File: src/rtl/spi_peripheral.sv
// SPI target endpoint: shifts a W_Data-bit word in on MOSI_in while shifting a
// buffered reply out on MISO_out, MSB first, one bit per clk (clk is the SPI clock).
// A one-word reply buffer decouples the CPU-side load strobe from frame timing.
//
// state  | meaning
// IDLE   | no frame in progress; MISO_out pre-drives the buffered reply MSB
// SHIFT  | frame in progress; counter indexes the next receive bit
module spi_peripheral #(
  parameter int W_Data    = 32,
  parameter int W_Counter = 5
) (
  input  logic              clk,
  input  logic              rst,
  input  logic              cs_n,
  input  logic              MOSI_in,
  output logic              MISO_out,
  input  logic [W_Data-1:0] tx_data,
  input  logic              tx_load,
  output logic              tx_ready,
  output logic [W_Data-1:0] rx_data,
  output logic              rx_valid,
  output logic              tx_underrun,
  output logic              frame_error
);

  localparam logic ST_IDLE  = 1'b0;
  localparam logic ST_SHIFT = 1'b1;

  localparam logic [W_Counter-1:0] CNT_TOP   = W_Counter'(W_Data - 1);
  localparam logic [W_Counter-1:0] CNT_START = W_Counter'(W_Data - 2);

  logic                 state;
  logic [W_Counter-1:0] counter;
  // Bit 0 is never stored: it is taken straight from MOSI_in on the last edge.
  logic [W_Data-1:1]    rx_shift;
  // Holds the reply bits still to be presented; MSB is the next one out.
  logic [W_Data-2:0]    tx_shift;
  logic [W_Data-1:0]    buffer;
  logic                 buf_full;

  logic [W_Data-1:0]    buf_nxt;
  logic                 full_nxt;
  logic                 frame_start;
  logic                 predrive;

  assign tx_ready    = ~buf_full;
  assign frame_start = (state == ST_IDLE) && !cs_n;

  // Next reply-buffer contents: a load into an empty buffer wins over the
  // frame-start consume, which can only happen when the buffer is full anyway.
  always_comb begin
    buf_nxt  = buffer;
    full_nxt = buf_full;
    if (tx_load && !buf_full) begin
      buf_nxt  = tx_data;
      full_nxt = 1'b1;
    end else if (frame_start) begin
      buf_nxt  = '0;
      full_nxt = 1'b0;
    end
  end

  // MSB the controller should see before the next frame-start edge; uses the
  // next buffer value so a load is visible on MISO one cycle after it lands.
  assign predrive = full_nxt & buf_nxt[W_Data-1];

  // Frame sequencing, shift registers, reply buffer and status pulses.
  always_ff @(posedge clk or posedge rst) begin
    if (rst) begin
      state       <= ST_IDLE;
      counter     <= CNT_TOP;
      rx_shift    <= '0;
      tx_shift    <= '0;
      buffer      <= '0;
      buf_full    <= 1'b0;
      MISO_out    <= 1'b0;
      rx_data     <= '0;
      rx_valid    <= 1'b0;
      tx_underrun <= 1'b0;
      frame_error <= 1'b0;
    end else begin
      rx_valid    <= 1'b0;
      tx_underrun <= 1'b0;
      frame_error <= 1'b0;
      buffer      <= buf_nxt;
      buf_full    <= full_nxt;
      case (state)
        ST_IDLE: begin
          if (!cs_n) begin
            state    <= ST_SHIFT;
            counter  <= CNT_START;
            rx_shift <= {MOSI_in, {(W_Data-2){1'b0}}};
            if (buf_full) begin
              tx_shift <= {buffer[W_Data-3:0], 1'b0};
              MISO_out <= buffer[W_Data-2];
            end else begin
              tx_shift    <= '0;
              MISO_out    <= 1'b0;
              tx_underrun <= 1'b1;
            end
          end else begin
            MISO_out <= predrive;
          end
        end
        ST_SHIFT: begin
          if (cs_n) begin
            state       <= ST_IDLE;
            counter     <= CNT_TOP;
            frame_error <= 1'b1;
            MISO_out    <= predrive;
          end else if (counter == '0) begin
            rx_data  <= {rx_shift, MOSI_in};
            rx_valid <= 1'b1;
            counter  <= CNT_TOP;
            state    <= ST_IDLE;
            MISO_out <= predrive;
          end else begin
            rx_shift[counter] <= MOSI_in;
            counter           <= counter - 1'b1;
            MISO_out          <= tx_shift[W_Data-2];
            tx_shift          <= {tx_shift[W_Data-3:0], 1'b0};
          end
        end
        default: begin
          state   <= ST_IDLE;
          counter <= CNT_TOP;
        end
      endcase
    end
  end

endmodule

File: config.mk
export PLATFORM = asap7
export DESIGN_NAME = spi_peripheral
export DESIGN_NICKNAME = d
export VERILOG_FILES = /design/src/rtl/spi_peripheral.sv
export SDC_FILE = /design/constraint.sdc
export NUM_CORES = 1
export LEC_CHECK = 0
export BUFFER_PORTS_ARGS = -buffer_cell BUFx2_ASAP7_75t_R
export CAP_MARGIN = 10
export CORE_MARGIN = 1.2
export CORE_UTILIZATION = 54
export CORNER = BC
export CTS_CLUSTER_SIZE = 10
export DETAILED_ROUTE_END_ITERATION = 10
export PLACE_DENSITY = 0.9
export SETUP_SLACK_MARGIN = 10.0
export SLEW_MARGIN = 15
export SYNTH_ARGS = -nofsm -noshare
export SYNTH_HDL_FRONTEND = slang
export SYNTH_SLANG_ARGS = --single-unit
File: constraint.sdc
# times in ps, capacitances in fF
create_clock -name clk -period 310 [get_ports clk]
set_input_delay 0 -clock clk [delete_from_list [all_inputs] [get_ports clk]]
set_output_delay 0 -clock clk [all_outputs]
set_load 2 [all_outputs]
# Word level (Yosys, flattened, before mapping)
# Index checks and enable logic that the tools add are counted.
# op_classes
add_sub_neg,1
multipliers,0
div_mod_pow,0
magnitude_cmp,2
n_eq_ne,3
n_shift,0
mux,37
n_bitwise,4
reduce_logical,9
# op_table
cell,count
$mux W31,7
$pmux W31 S2,2
$mux W32,2
$bwmux W31,1
$mux W1,18
$mux W5,3
$pmux W5 S2,1
$lt A5 B6 Y1 const B,1
$ne A2 B2 Y1 const B,3
$reduce_and A3 Y1,2
$demux W1 S5,1
$ge A5 B1 Y1 const B,1
$logic_not A5 Y1,1
$sub A5 B1 Y5 const B,1
$pmux W1 S2,2
$logic_and A1 B1 Y1,3
$not A1 Y1,3
$logic_not A1 Y1,2
$reduce_bool A2 Y1,1
$and A1 B1 Y1,1
# word_totals
ff_bits,137
latchBits,0
ram_bits,0
mem_bits_ro,0
input_bits,37
out_inout_bits,37
wordCells,68
n_memories,0

# Logic depth before layout (Yosys ltp)
# Gate-level depths: netlist of the first run.
# logic_depth
ltp_word,8
mapped_depth,6
mapped_depth_nobuf,5

# Worst setup path after synthesis of the first run
# Ideal clock, no wire load.
# synth_timing
kind,register to register
start,reg counter[4]
end,reg rx_data[10]
setup_ps,14.7
t_arrival_ps,158.0
required_time_ps,295.3
path_slack_ps,137.3
path_stages_with_launch,6
path_buffers,1
synth_period_minus_slack_ps,172.7
path_cell_list,DFFASRHQNx1 -> NAND2x1 -> OR4x1 -> INVx3 -> BUFx3 -> OA21x2
# synth_between
elab_chain_cells,2
# synth_lines
item,line_no,text
"start, declared",33,logic [W_Counter-1:0] counter;
"start signal, assigned",119,counter <= counter - 1'b1;
$logic_not A5 Y1,111,end else if (counter == '0) begin
$reduce_and A3 Y1 (no line),--,
"end signal, assigned",112,"rx_data <= {rx_shift, MOSI_in};"
"end, declared",20,"output logic [W_Data-1:0] rx_data,"
# Every way passes these cells.
# A chain may end at the register's enable or synchronous reset.

# Worst setup path in the final report of the first run
# layout_timing
start,reg state
end,reg buffer[26]
# layout_between
elab_chain_cells,3
# layout_lines
item,line_no,text
"start, declared",32,logic state;
"start signal, assigned",70,state <= ST_IDLE;
"start signal, assigned",90,state <= ST_SHIFT;
"start signal, assigned",107,state <= ST_IDLE;
$not A1 Y1,--,
$logic_and A1 B1 Y1,47,assign frame_start = (state == ST_IDLE) && !cs_n;
$reduce_bool A2 Y1 (no line),--,
"end signal, assigned",85,buffer <= buf_nxt;
"end, declared",38,logic [W_Data-1:0] buffer;
# Every way passes these cells.

==> impl_metrics.xml, run 1 <==
<?xml version="1.0" encoding="UTF-8"?>
<metrics>
  <group name="logic_synthesis">
    <metric name="synth_area" unit="sq um">92.93</metric>
    <metric name="synth_top_area_share" unit="%">55.48</metric>
    <metric name="ys_top_cells_by_area" unit="">DFFASRHQNx1_ASAP7_75t_R (55%), AO32x1_ASAP7_75t_R (6.7%), OA222x2_ASAP7_75t_R (5.5%)</metric>
    <metric name="synth.yosys.seq_area_share" unit="%">55.48</metric>
    <metric name="ffs_latches_synth" unit="">136</metric>
    <metric name="syn_inst" unit="">583</metric>
    <metric name="post_synth_num_cell_types" unit="">35</metric>
    <metric name="synthArstFlopShare" unit="%">100.0</metric>
    <metric name="synthesis.area_per_instance" unit="sq um">0.1594</metric>
    <metric name="ys.warnings.count" unit="">1</metric>
    <metric name="synthDominantAreaCellType" unit="">DFFASRHQNx1_ASAP7_75t_R</metric>
    <metric name="synthFlopType" unit="">DFFASRHQNx1_ASAP7_75t_R</metric>
  </group>
  <group name="timing">
    <metric name="layout_worst_path_cycle_share" unit="%">92.09</metric>
    <metric name="min_period" unit="ps">285.5</metric>
    <metric name="number_of_slew_limit_violations_in_the_final_report" unit="">0</metric>
    <metric name="setup_total_negative_slack" unit="ps">0</metric>
    <metric name="clock-skew-final" unit="ps">3.810</metric>
    <metric name="report.final.hold_viol_count" unit="">0</metric>
    <metric name="max_freq" unit="MHz">3503</metric>
    <metric name="finalSetupViolCount" unit="">0</metric>
    <metric name="worst_slew_pin_slew" unit="ps">187.3</metric>
    <metric name="maxSlewHeadroom" unit="%">41.46</metric>
    <metric name="rsz0062_at_grt" unit="">false</metric>
  </group>
  <group name="place">
    <metric name="port_buffers" unit="">73</metric>
    <metric name="dp_hpwl" unit="um">1182</metric>
    <metric name="placed_cells" unit="">856</metric>
    <metric name="gpl.final_weighted_congestion" unit="">0.5772</metric>
  </group>
  <group name="routing">
    <metric name="m3_layer_wire_length_in_the_routed_design" unit="um">1178</metric>
    <metric name="routed_via_density" unit="">7.168</metric>
    <metric name="route.antenna.remaining_nets" unit="">0</metric>
    <metric name="drt_pre_antenna_iters" unit="">6</metric>
    <metric name="detail_route.wirelength" unit="um">2181</metric>
    <metric name="via_count" unit="">7476</metric>
    <metric name="avgRoutedWirePerCell" unit="um">2.091</metric>
    <metric name="m2_wire_length" unit="um">632</metric>
    <metric name="drt_initial_violations" unit="">234</metric>
    <metric name="drcViolationCount" unit="">0</metric>
    <metric name="detailroute.wirelength.m4" unit="um">280</metric>
  </group>
  <group name="global_route">
    <metric name="wire_length_of_the_first_global_routing_pass" unit="um">3498</metric>
    <metric name="globalRouteOverflowTotal" unit="">0</metric>
    <metric name="grt_pass1_vias" unit="">6941</metric>
    <metric name="grt_util_all_layers" unit="%">11.19</metric>
    <metric name="grt_start_max_net_pins" unit="">54</metric>
  </group>
  <group name="final_layout">
    <metric name="layout.cells.most_common" unit="">BUFx2_ASAP7_75t_R</metric>
    <metric name="num-nets-final" unit="">971</metric>
    <metric name="layout-area-overhead-vs-synth" unit="%">30.04</metric>
    <metric name="layout-drive-gt1-share" unit="%">39.18</metric>
    <metric name="final_cell_mix" unit="">BUFx2_ASAP7_75t_R (230), DFFASRHQNx1_ASAP7_75t_R (136), TIEHIx1_ASAP7_75t_R (136), INVx1_ASAP7_75t_R (105), AO32x1_ASAP7_75t_R (53)</metric>
    <metric name="finalNonFillerCells" unit="">1043</metric>
    <metric name="antenna-diode-count" unit="">0</metric>
  </group>
  <group name="clock_tree">
    <metric name="clk-insertion-delay-late" unit="ps">63</metric>
    <metric name="cts-buffers-inserted" unit="">17</metric>
    <metric name="tritoncts" unit="">done</metric>
    <metric name="clock_tree.htree_level_count" unit="">4</metric>
    <metric name="clock_sinks" unit="">136</metric>
    <metric name="path_clk_slew" unit="ps">12</metric>
    <metric name="cts_buffer_depth" unit="">2</metric>
    <metric name="cts.root.buffer_cell" unit="">BUFx4_ASAP7_75t_R</metric>
  </group>
  <group name="setup_path">
    <metric name="timing.critical_path.arrival" unit="ps">341</metric>
    <metric name="kind_of_capture_point_of_the_worst_setup_path" unit="">register</metric>
    <metric name="critPathKind" unit="">reg -&gt; reg</metric>
    <metric name="worstPathRequired" unit="ps">366</metric>
    <metric name="rr_endpoint" unit="">buffer[26]</metric>
    <metric name="reg2reg_setup_slack" unit="ps">25</metric>
    <metric name="rr_startpoint" unit="">state</metric>
    <metric name="startpoint_kind_of_the_worst_setup_timing_path" unit="">register</metric>
    <metric name="critPathMaxFanout" unit="">32</metric>
    <metric name="worst_r2r_path_depth" unit="">4</metric>
  </group>
  <group name="die">
    <metric name="core.rowCount" unit="">48</metric>
    <metric name="core_region_area" unit="sq um">169.4</metric>
    <metric name="die_outline_area" unit="sq um">240.8</metric>
    <metric name="floorplan.die.width" unit="um">15.52</metric>
    <metric name="initial_utilization" unit="%">54.87</metric>
    <metric name="boundaryPins" unit="">74</metric>
    <metric name="die_height" unit="um">15.52</metric>
  </group>
  <group name="run_status">
    <metric name="result_of_the_run" unit="">finished, final reports clean</metric>
  </group>
  <group name="worst_hold_path">
    <metric name="timing.hold.worst_endpoint" unit="">buffer[14]</metric>
    <metric name="hp-start" unit="">tx_data[14]</metric>
    <metric name="whs_path_depth" unit="">6</metric>
    <metric name="timing.hold.worst.class" unit="">in -&gt; reg</metric>
  </group>
  <group name="power_and_ir_drop">
    <metric name="static_power_due_to_leakage" unit="nW">54.20</metric>
    <metric name="pwr_density_cell" unit="mW/mm^2">14050</metric>
    <metric name="post-layout-total-power" unit="mW">1.698</metric>
    <metric name="peak_ir_drop_on_the_vdd_network" unit="V">0.004826</metric>
  </group>
  <group name="flow_run">
    <metric name="cap_violations" unit="">0</metric>
  </group>
</metrics>
cell usage after synthesis, types with 2 or more instances:
cell type,number
DFFASRHQNx1_ASAP7_75t_R,136
INVx1_ASAP7_75t_R,106
AO32x1_ASAP7_75t_R,53
NAND2x1_ASAP7_75t_R,42
OA21x2_ASAP7_75t_R,35
AOI21x1_ASAP7_75t_R,31
OA222x2_ASAP7_75t_R,29
BUFx2_ASAP7_75t_R,27
OR3x1_ASAP7_75t_R,22
AO21x1_ASAP7_75t_R,15
AND3x1_ASAP7_75t_R,12
AND2x2_ASAP7_75t_R,11
BUFx6f_ASAP7_75t_R,8
OR4x1_ASAP7_75t_R,8
BUFx3_ASAP7_75t_R,7
OA211x2_ASAP7_75t_R,7
AND4x1_ASAP7_75t_R,4
NOR2x1_ASAP7_75t_R,4
OR2x2_ASAP7_75t_R,4
INVx2_ASAP7_75t_R,3
AND2x4_ASAP7_75t_R,2
AND5x1_ASAP7_75t_R,2
AOI22x1_ASAP7_75t_R,2
OAI21x1_ASAP7_75t_R,2
critical path, stage by stage, from the launching register on:
cell                     delay, ps
DFFASRHQNx1_ASAP7_75t_R         68
AND2x2_ASAP7_75t_R              54
NOR2x1_ASAP7_75t_R              81
AO32x1_ASAP7_75t_R              47
BUFx2_ASAP7_75t_R               16
registers in the layout, summed over array words and instances, names as in the netlist:
signal,cells
rx_shift,31
MISO_out,1
rx_valid,1
frame_error,1
counter,5
buf_full,1
tx_underrun,1
state,1
rx_data,32
tx_shift,30
buffer,32
worst max-delay path by stage:
stage	slack (ps)	from	depth (start not counted)	end
3_5_place_dp	60	state	3	buffer[1]
6_report	25	state	4	buffer[26]
4_1_cts	45	state	4	buffer[1]
3_3_place_gp	64	state	3	buffer[17]
5_1_grt	25	state	4	buffer[26]
2_1_floorplan	128	rst	1	counter[0]
area by class of cell:
type | count | area [sq um]
tie | 136 | 5.949
tap | 96 | 2.799
clock inverter | 8 | 0.6998
multi-input combinational | 293 | 32.59
inverter | 110 | 4.913
clock buffer | 24 | 4.564
fill | 689 | 48.51
timing repair buffer | 240 | 17.79
sequential | 136 | 51.55
per-layer routing:
layer  vias up  GRT usage [%]  share of wire, %
M5           2          3.673               3.9
M6           0              0             0.092
M3         760          24.56                54
M7           -              0                 0
M4          84          2.912                13
M1        2624              -                 -
M2        4006          23.29                29
repair_timing:
| item | CTS | global route |
|---|---|---|
| hold buffers | 155 | 0 |
| setup buffers | 0 | 0 |
| setup endpoints to repair | 0 | 0 |
| endpoints found under the hold margin | 122 | 0 |
| resized for setup | 0 | 0 |
stage by stage:
step                hold slack [ps]  util [%]  instance area (sq um)  setup slack (ps)
floorplan                     4.883         -                  98.85             128.2
global placement              18.25     61.58                  104.3             64.37
detailed placement            18.40     61.58                  104.3             59.80
CTS                         0.03143     71.36                  120.9             44.55
global route                 0.8696     71.36                  120.9             24.87
finish                        2.595     71.36                  120.9             24.51
where the power goes:
part / internal [mW] / switching [mW]
combinational: 0.169 / 0.184
sequential: 0.585 / 0.0594
clock: 0.421 / 0.280
kinds of logic (layout without fill, tap and decap cells):
| family | after synthesis | count (layout) | share of synthesized area, % |
|---|---|---|---|
| and+or+nand+nor | 115 | 115 | 11.59 |
| DFF | 136 | 136 | 55.48 |
| xor gates and xnor gates | 1 | 1 | 0.1726 |
| buffers and inverters | 153 | 382 | 9.413 |
| other | 1 | 136 | 0.04707 |
| AOI/OAI and AO/OA | 177 | 177 | 23.30 |
Power figures use the tool's default switching activity.
==> inputs of run 2 (changes only) <==
CORE_ASPECT_RATIO = 1.2   (was not set)
==> impl_metrics.xml, run 2 (synthesis gave the netlist of run 1 again) <==
<?xml version="1.0" encoding="UTF-8"?>
<metrics>
  <group name="run_status">
    <metric name="result_of_the_run" unit="">finished with violations</metric>
    <metric name="failed_checks" unit="">negative hold slack</metric>
  </group>
  <group name="place">
    <metric name="port_buffers" unit="">73</metric>
    <metric name="dpl_worst_slack" unit="ps">76.63</metric>
    <metric name="gpl.final_weighted_congestion" unit="">0.5882</metric>
    <metric name="dp_hpwl" unit="um">1170</metric>
  </group>
  <group name="final_layout">
    <metric name="layout.cells.most_common" unit="">BUFx2_ASAP7_75t_R</metric>
    <metric name="num-nets-final" unit="">954</metric>
    <metric name="layout_top_registers" unit="">buffer (32), rx_data (32), rx_shift (31)</metric>
    <metric name="final_cell_mix" unit="">BUFx2_ASAP7_75t_R (215), DFFASRHQNx1_ASAP7_75t_R (136), TIEHIx1_ASAP7_75t_R (136), INVx1_ASAP7_75t_R (105), AO32x1_ASAP7_75t_R (53)</metric>
    <metric name="layout-area-overhead-vs-synth" unit="%">28.79</metric>
    <metric name="antenna-diode-count" unit="">0</metric>
    <metric name="regArea" unit="sq um">51.55</metric>
    <metric name="layout-drive-gt1-share" unit="%">37.73</metric>
    <metric name="num-fill-cells" unit="">696</metric>
    <metric name="multi_input_comb_area" unit="sq um">32.59</metric>
  </group>
  <group name="clock_tree">
    <metric name="clock_sinks" unit="">136</metric>
    <metric name="post_cts_hold_buffers" unit="">137</metric>
    <metric name="post_cts.repair.setup_buffers" unit="">0</metric>
    <metric name="cts.root.buffer_cell" unit="">BUFx4_ASAP7_75t_R</metric>
    <metric name="cts.repair.resized" unit="">0</metric>
    <metric name="tritoncts" unit="">done</metric>
    <metric name="path_clk_slew" unit="ps">11</metric>
    <metric name="clk-insertion-delay-late" unit="ps">62</metric>
    <metric name="clock_tree.htree_level_count" unit="">4</metric>
    <metric name="cts-buffers-inserted" unit="">17</metric>
    <metric name="cts_buffer_depth" unit="">2</metric>
  </group>
  <group name="routing">
    <metric name="via_count" unit="">7222</metric>
    <metric name="avgRoutedWirePerCell" unit="um">1.949</metric>
    <metric name="detailroute.wirelength.m4" unit="um">249</metric>
    <metric name="routed_via_density" unit="">7.018</metric>
    <metric name="drt_pre_antenna_iters" unit="">4</metric>
    <metric name="drt_initial_violations" unit="">242</metric>
    <metric name="m3_layer_wire_length_in_the_routed_design" unit="um">1109</metric>
    <metric name="detail_route.wirelength" unit="um">2006</metric>
    <metric name="route.antenna.remaining_nets" unit="">0</metric>
    <metric name="drcViolationCount" unit="">0</metric>
    <metric name="m2_wire_length" unit="um">586</metric>
  </group>
  <group name="global_route">
    <metric name="grt_pass1_vias" unit="">6739</metric>
    <metric name="globalRouteOverflowTotal" unit="">0</metric>
    <metric name="grt_util_all_layers" unit="%">10.40</metric>
    <metric name="grt_start_max_net_pins" unit="">79</metric>
    <metric name="wire_length_of_the_first_global_routing_pass" unit="um">3274</metric>
  </group>
  <group name="timing">
    <metric name="clock-skew-final" unit="ps">3.301</metric>
    <metric name="setup_total_negative_slack" unit="ps">0</metric>
    <metric name="layout_worst_path_cycle_share" unit="%">84.76</metric>
    <metric name="number_of_slew_limit_violations_in_the_final_report" unit="">0</metric>
    <metric name="holdWs" unit="ps">-11.06</metric>
    <metric name="min_period" unit="ps">262.7</metric>
    <metric name="finalSetupViolCount" unit="">0</metric>
    <metric name="rsz0062_at_grt" unit="">false</metric>
    <metric name="max_freq" unit="MHz">3806</metric>
    <metric name="report.final.hold_viol_count" unit="">5</metric>
    <metric name="final.setup.worst_slack" unit="ps">47.26</metric>
    <metric name="worst_slew_pin_slew" unit="ps">284.7</metric>
    <metric name="maxSlewHeadroom" unit="%">11.02</metric>
  </group>
  <group name="setup_path">
    <metric name="cp-endpoint" unit="">buffer[20]</metric>
    <metric name="cp_slowest_cell" unit="">NOR2x1_ASAP7_75t_R</metric>
    <metric name="kind_of_capture_point_of_the_worst_setup_path" unit="">register</metric>
    <metric name="startpoint_kind_of_the_worst_setup_timing_path" unit="">register</metric>
    <metric name="worst_r2r_path_depth" unit="">4</metric>
    <metric name="worst_path_largest_cell_delay" unit="ps">82</metric>
    <metric name="critPathKind" unit="">reg -&gt; reg</metric>
    <metric name="path_depth" unit="">4</metric>
    <metric name="worstPathRequired" unit="ps">367</metric>
    <metric name="sequence_of_cells_on_the_critical_path" unit="">AND2x2, NOR2x1, AO32x1, BUFx2</metric>
    <metric name="family_with_the_most_delay_on_the_worst_path" unit="">simple AND/OR/NAND/NOR gates</metric>
    <metric name="critPathMaxFanout" unit="">32</metric>
    <metric name="crit_path_start" unit="">state</metric>
    <metric name="worst-path-buf-inv" unit="">1</metric>
    <metric name="timing.critical_path.arrival" unit="ps">320</metric>
    <metric name="rr_startpoint" unit="">state</metric>
    <metric name="reg2reg_setup_slack" unit="ps">47</metric>
    <metric name="rr_endpoint" unit="">buffer[20]</metric>
  </group>
  <group name="flow_run">
    <metric name="cap_violations" unit="">0</metric>
  </group>
  <group name="die">
    <metric name="floorplan.die.width" unit="um">14.38</metric>
    <metric name="core_region_area" unit="sq um">166.8</metric>
    <metric name="boundaryPins" unit="">74</metric>
    <metric name="initial_utilization" unit="%">55.72</metric>
    <metric name="core.rowCount" unit="">52</metric>
    <metric name="die_outline_area" unit="sq um">241.1</metric>
    <metric name="die_height" unit="um">16.77</metric>
  </group>
  <group name="worst_hold_path">
    <metric name="timing.hold.worst.class" unit="">in -&gt; async</metric>
  </group>
  <group name="power_and_ir_drop">
    <metric name="static_power_due_to_leakage" unit="nW">53.46</metric>
    <metric name="peak_ir_drop_on_the_vdd_network" unit="V">0.004202</metric>
    <metric name="pwr_density_cell" unit="mW/mm^2">13960</metric>
  </group>
</metrics>
## run 2: power by group
part	internal [mW]	switching [mW]
Sequential	0.586	0.0576
Combinational	0.165	0.178
Clock	0.441	0.244
## run 2: per-stage QoR
step                      power (mW)  utilization [%]  area [sq um]  cells  hold WS (ps)
after global placement        0.9101            62.68         104.6    863         18.16
after CTS                      1.654            71.67         119.5   1027        0.4407
after global routing           1.712            71.76         119.7   1029        0.4063
final                          1.671            71.76         119.7   1029        -11.06
after floorplan               0.8735                -         98.85    718         4.883
after detailed placement      0.9150            62.68         104.6    863         18.37
## run 2: layout make-up
type | count | share of cell area [%]
Clock buffer | 26 | 4.117
Tap cell | 104 | 2.534
Multi-Input combinational cell | 293 | 27.23
Timing Repair Buffer | 223 | 13.91
Sequential cell | 136 | 43.07
Inverter | 110 | 4.105
Clock inverter | 1 | 0.06091
Tie cell | 136 | 4.970
## run 2: layer usage
layer / track usage (%) / vias up / share of wire [%]
M7: 0 / - / 0
M6: 0 / 0 / 0
M5: 3.088 / 2 / 3.0
M4: 3.111 / 79 / 12
M3: 23.22 / 679 / 55
M2: 21.20 / 3877 / 29
M1: - / 2585 / -
## run 2: how the worst min path moves through the flow
stage                 from           end  slack [ps]  depth (start not counted)
2_1_floorplan      MOSI_in  rx_shift[31]           5                          1
3_3_place_gp   tx_data[28]    buffer[28]          18                          2
3_5_place_dp   tx_data[30]    buffer[30]          18                          2
4_1_cts         tx_data[4]     buffer[4]         0.4                          6
5_1_grt        tx_data[28]    buffer[28]         0.4                          6
6_report               rst    rx_data[8]         -11                          5
## run 2: worst min-delay path, stage by stage
cell               delay [ps]
BUFx2_ASAP7_75t_R          10
BUFx2_ASAP7_75t_R          12
BUFx2_ASAP7_75t_R          12
BUFx2_ASAP7_75t_R          13
INVx3_ASAP7_75t_R          28
==> inputs of run 3 (changes only) <==
CORE_UTILIZATION = 59   (was 54)
PLACE_DENSITY = 0.92   (was 0.9)
clock period = 270 ps   (was 310 ps; I/O delays follow)
==> impl_metrics.xml, run 3 (synthesis gave the netlist of run 1 again) <==
<?xml version="1.0" encoding="UTF-8"?>
<metrics>
  <group name="setup_path">
    <metric name="worst-path-buf-inv" unit="">2</metric>
    <metric name="worst_path_largest_cell_delay" unit="ps">61</metric>
    <metric name="worst_r2r_path_depth" unit="">5</metric>
    <metric name="cp_slowest_cell" unit="">DFFASRHQNx1_ASAP7_75t_R</metric>
    <metric name="family_with_the_most_delay_on_the_worst_path" unit="">simple AND/OR/NAND/NOR gates</metric>
    <metric name="rr_startpoint" unit="">state</metric>
    <metric name="timing.critical_path.arrival" unit="ps">297</metric>
    <metric name="worstPathRequired" unit="ps">316</metric>
    <metric name="startpoint_kind_of_the_worst_setup_timing_path" unit="">register</metric>
    <metric name="critPathKind" unit="">reg -&gt; reg</metric>
    <metric name="crit_path_start" unit="">state</metric>
    <metric name="critPathMaxFanout" unit="">32</metric>
    <metric name="reg2reg_setup_slack" unit="ps">19</metric>
    <metric name="path_depth" unit="">5</metric>
    <metric name="sequence_of_cells_on_the_critical_path" unit="">BUFx3, AND2x2, NOR2x1, AO32x1, BUFx2</metric>
    <metric name="cp-endpoint" unit="">buffer[12]</metric>
    <metric name="kind_of_capture_point_of_the_worst_setup_path" unit="">register</metric>
    <metric name="rr_endpoint" unit="">buffer[12]</metric>
  </group>
  <group name="final_layout">
    <metric name="layout_top_registers" unit="">buffer (32), rx_data (32), rx_shift (31)</metric>
    <metric name="layout.cells.most_common" unit="">BUFx2_ASAP7_75t_R</metric>
    <metric name="fin_util" unit="%">78.32</metric>
    <metric name="layout-area-overhead-vs-synth" unit="%">29.64</metric>
    <metric name="finalNonFillerCells" unit="">1040</metric>
    <metric name="antenna-diode-count" unit="">0</metric>
    <metric name="num-fill-cells" unit="">614</metric>
    <metric name="final_cell_mix" unit="">BUFx2_ASAP7_75t_R (222), DFFASRHQNx1_ASAP7_75t_R (136), TIEHIx1_ASAP7_75t_R (136), INVx1_ASAP7_75t_R (105), AO32x1_ASAP7_75t_R (53)</metric>
    <metric name="num-nets-final" unit="">967</metric>
    <metric name="layout-drive-gt1-share" unit="%">38.72</metric>
  </group>
  <group name="clock_tree">
    <metric name="clock_sinks" unit="">136</metric>
    <metric name="cts-buffers-inserted" unit="">17</metric>
    <metric name="cts_buffer_depth" unit="">2</metric>
    <metric name="post_cts_hold_buffers" unit="">143</metric>
    <metric name="path_clk_slew" unit="ps">11</metric>
    <metric name="clk-insertion-delay-late" unit="ps">61</metric>
    <metric name="cts.repair.resized" unit="">0</metric>
    <metric name="cts.root.buffer_cell" unit="">BUFx4_ASAP7_75t_R</metric>
    <metric name="post_cts.repair.setup_buffers" unit="">0</metric>
    <metric name="tritoncts" unit="">done</metric>
    <metric name="clock_tree.htree_level_count" unit="">4</metric>
  </group>
  <group name="routing">
    <metric name="drt_pre_antenna_iters" unit="">4</metric>
    <metric name="avgRoutedWirePerCell" unit="um">2.130</metric>
    <metric name="detail_route.wirelength" unit="um">2215</metric>
    <metric name="via_count" unit="">7517</metric>
    <metric name="drt_initial_violations" unit="">372</metric>
    <metric name="routed_via_density" unit="">7.228</metric>
    <metric name="drcViolationCount" unit="">0</metric>
    <metric name="route.antenna.remaining_nets" unit="">0</metric>
  </group>
  <group name="place">
    <metric name="port_buffers" unit="">73</metric>
    <metric name="placed_cells" unit="">868</metric>
    <metric name="gpl.final_weighted_congestion" unit="">0.5728</metric>
    <metric name="dpl_worst_slack" unit="ps">46.08</metric>
    <metric name="dp_hpwl" unit="um">1279</metric>
  </group>
  <group name="die">
    <metric name="floorplan.die.width" unit="um">13.86</metric>
    <metric name="core_region_area" unit="sq um">153.8</metric>
    <metric name="core.rowCount" unit="">50</metric>
    <metric name="die_height" unit="um">16.15</metric>
    <metric name="die_outline_area" unit="sq um">223.7</metric>
    <metric name="boundaryPins" unit="">74</metric>
    <metric name="initial_utilization" unit="%">60.42</metric>
  </group>
  <group name="power_and_ir_drop">
    <metric name="cellInternalPower" unit="mW">1.329</metric>
    <metric name="pwr_density_cell" unit="mW/mm^2">15750</metric>
    <metric name="share_of_power_burned_in_the_clock_network" unit="%">39.5</metric>
    <metric name="static_power_due_to_leakage" unit="nW">54.22</metric>
    <metric name="p_sw" unit="mW">0.5688</metric>
    <metric name="pwr-share-seq" unit="%">38.9</metric>
    <metric name="peak_ir_drop_on_the_vdd_network" unit="V">0.005584</metric>
    <metric name="power.combinational.fraction" unit="%">21.6</metric>
    <metric name="power_switching_share" unit="%">29.98</metric>
  </group>
  <group name="timing">
    <metric name="clock-skew-final" unit="ps">3.352</metric>
    <metric name="rsz0062_at_grt" unit="">false</metric>
    <metric name="setup_total_negative_slack" unit="ps">0</metric>
    <metric name="finalSetupViolCount" unit="">0</metric>
    <metric name="maxSlewHeadroom" unit="%">51.92</metric>
    <metric name="worst_slew_pin_slew" unit="ps">153.9</metric>
    <metric name="number_of_slew_limit_violations_in_the_final_report" unit="">0</metric>
    <metric name="final.setup.worst_slack" unit="ps">18.96</metric>
    <metric name="report.final.hold_viol_count" unit="">0</metric>
    <metric name="max_freq" unit="MHz">3983</metric>
    <metric name="layout_worst_path_cycle_share" unit="%">92.98</metric>
    <metric name="min_period" unit="ps">251.0</metric>
  </group>
  <group name="global_route">
    <metric name="grt_start_max_net_pins" unit="">65</metric>
    <metric name="grt_util_all_layers" unit="%">12.39</metric>
    <metric name="grt_pass1_vias" unit="">7098</metric>
    <metric name="globalRouteOverflowTotal" unit="">0</metric>
    <metric name="wire_length_of_the_first_global_routing_pass" unit="um">3575</metric>
  </group>
  <group name="run_status">
    <metric name="result_of_the_run" unit="">finished, final reports clean</metric>
  </group>
  <group name="flow_run">
    <metric name="cap_violations" unit="">0</metric>
  </group>
  <group name="worst_hold_path">
    <metric name="timing.hold.worst.class" unit="">in -&gt; reg</metric>
  </group>
</metrics>
[run 3: cell types whose count changed in the layout (fill, tap and decap cells not counted)]
cell and delta:
BUFx6f_ASAP7_75t_R +1, BUFx3_ASAP7_75t_R +8, BUFx12_ASAP7_75t_R -3, BUFx2_ASAP7_75t_R +7, INVx3_ASAP7_75t_R +1, BUFx8_ASAP7_75t_R +1
[run 3: worst min-delay path by stage]
| stage | endpoint | slack (ps) | cells after the start | from |
|---|---|---|---|---|
| after floorplan | rx_shift[31] | 5 | 1 | MOSI_in |
| after global placement | buffer[14] | 18 | 2 | tx_data[14] |
| after detailed placement | buffer[17] | 19 | 2 | tx_data[17] |
| after CTS | buffer[17] | 0.5 | 6 | tx_data[17] |
| after global routing | buffer[3] | 2 | 6 | tx_data[3] |
| final | rx_shift[16] | 3 | 6 | cs_n |
[run 3: per-layer routing]
metal / track usage, % / vias to the layer above / routed length [um]
M7: 0 / - / 0
M4: 3.043 / 74 / 259
M1: - / 2613 / -
M6: 0 / 0 / 0
M2: 24.08 / 4071 / 600
M3: 29.27 / 759 / 1284
M5: 3.571 / 0 / 70
[run 3: power by group through the flow]
stage	clock [mW]	sequential (mW)	combinational, mW
finish	0.750	0.739	0.409
global route	0.773	0.740	0.424
CTS	0.742	0.733	0.391
detailed placement	0	0.742	0.315
global placement	0	0.740	0.305
floorplan	0	0.734	0.269
[run 3: stage by stage]
| step | hold WS, ps | instance area, sq um | total power, mW |
|---|---|---|---|
| floorplan | 4.883 | 98.85 | 1.003 |
| global placement | 18.16 | 105.3 | 1.045 |
| detailed placement | 18.51 | 105.3 | 1.057 |
| CTS | 0.4712 | 120.5 | 1.866 |
| global route | 2.077 | 120.5 | 1.937 |
| finish | 3.296 | 120.5 | 1.898 |
[run 3: cell type report]
cell class                 instances  area, sq um  area share [%]
clock inverter                     2       0.1458          0.1210
tie                              136        5.949           4.938
multi-input combinational        293        32.59           27.05
tap                              100        2.916           2.420
timing repair buffer             236        17.79           14.76
sequential                       136        51.55           42.79
clock buffer                      27        4.622           3.836
inverter                         110        4.913           4.078
[run 3: worst register-to-register path: stages, from the launching register on]
cell and delay, ps:
DFFASRHQNx1_ASAP7_75t_R 61, BUFx3_ASAP7_75t_R 34, AND2x2_ASAP7_75t_R 22, NOR2x1_ASAP7_75t_R 61
AO32x1_ASAP7_75t_R 43, BUFx2_ASAP7_75t_R 16
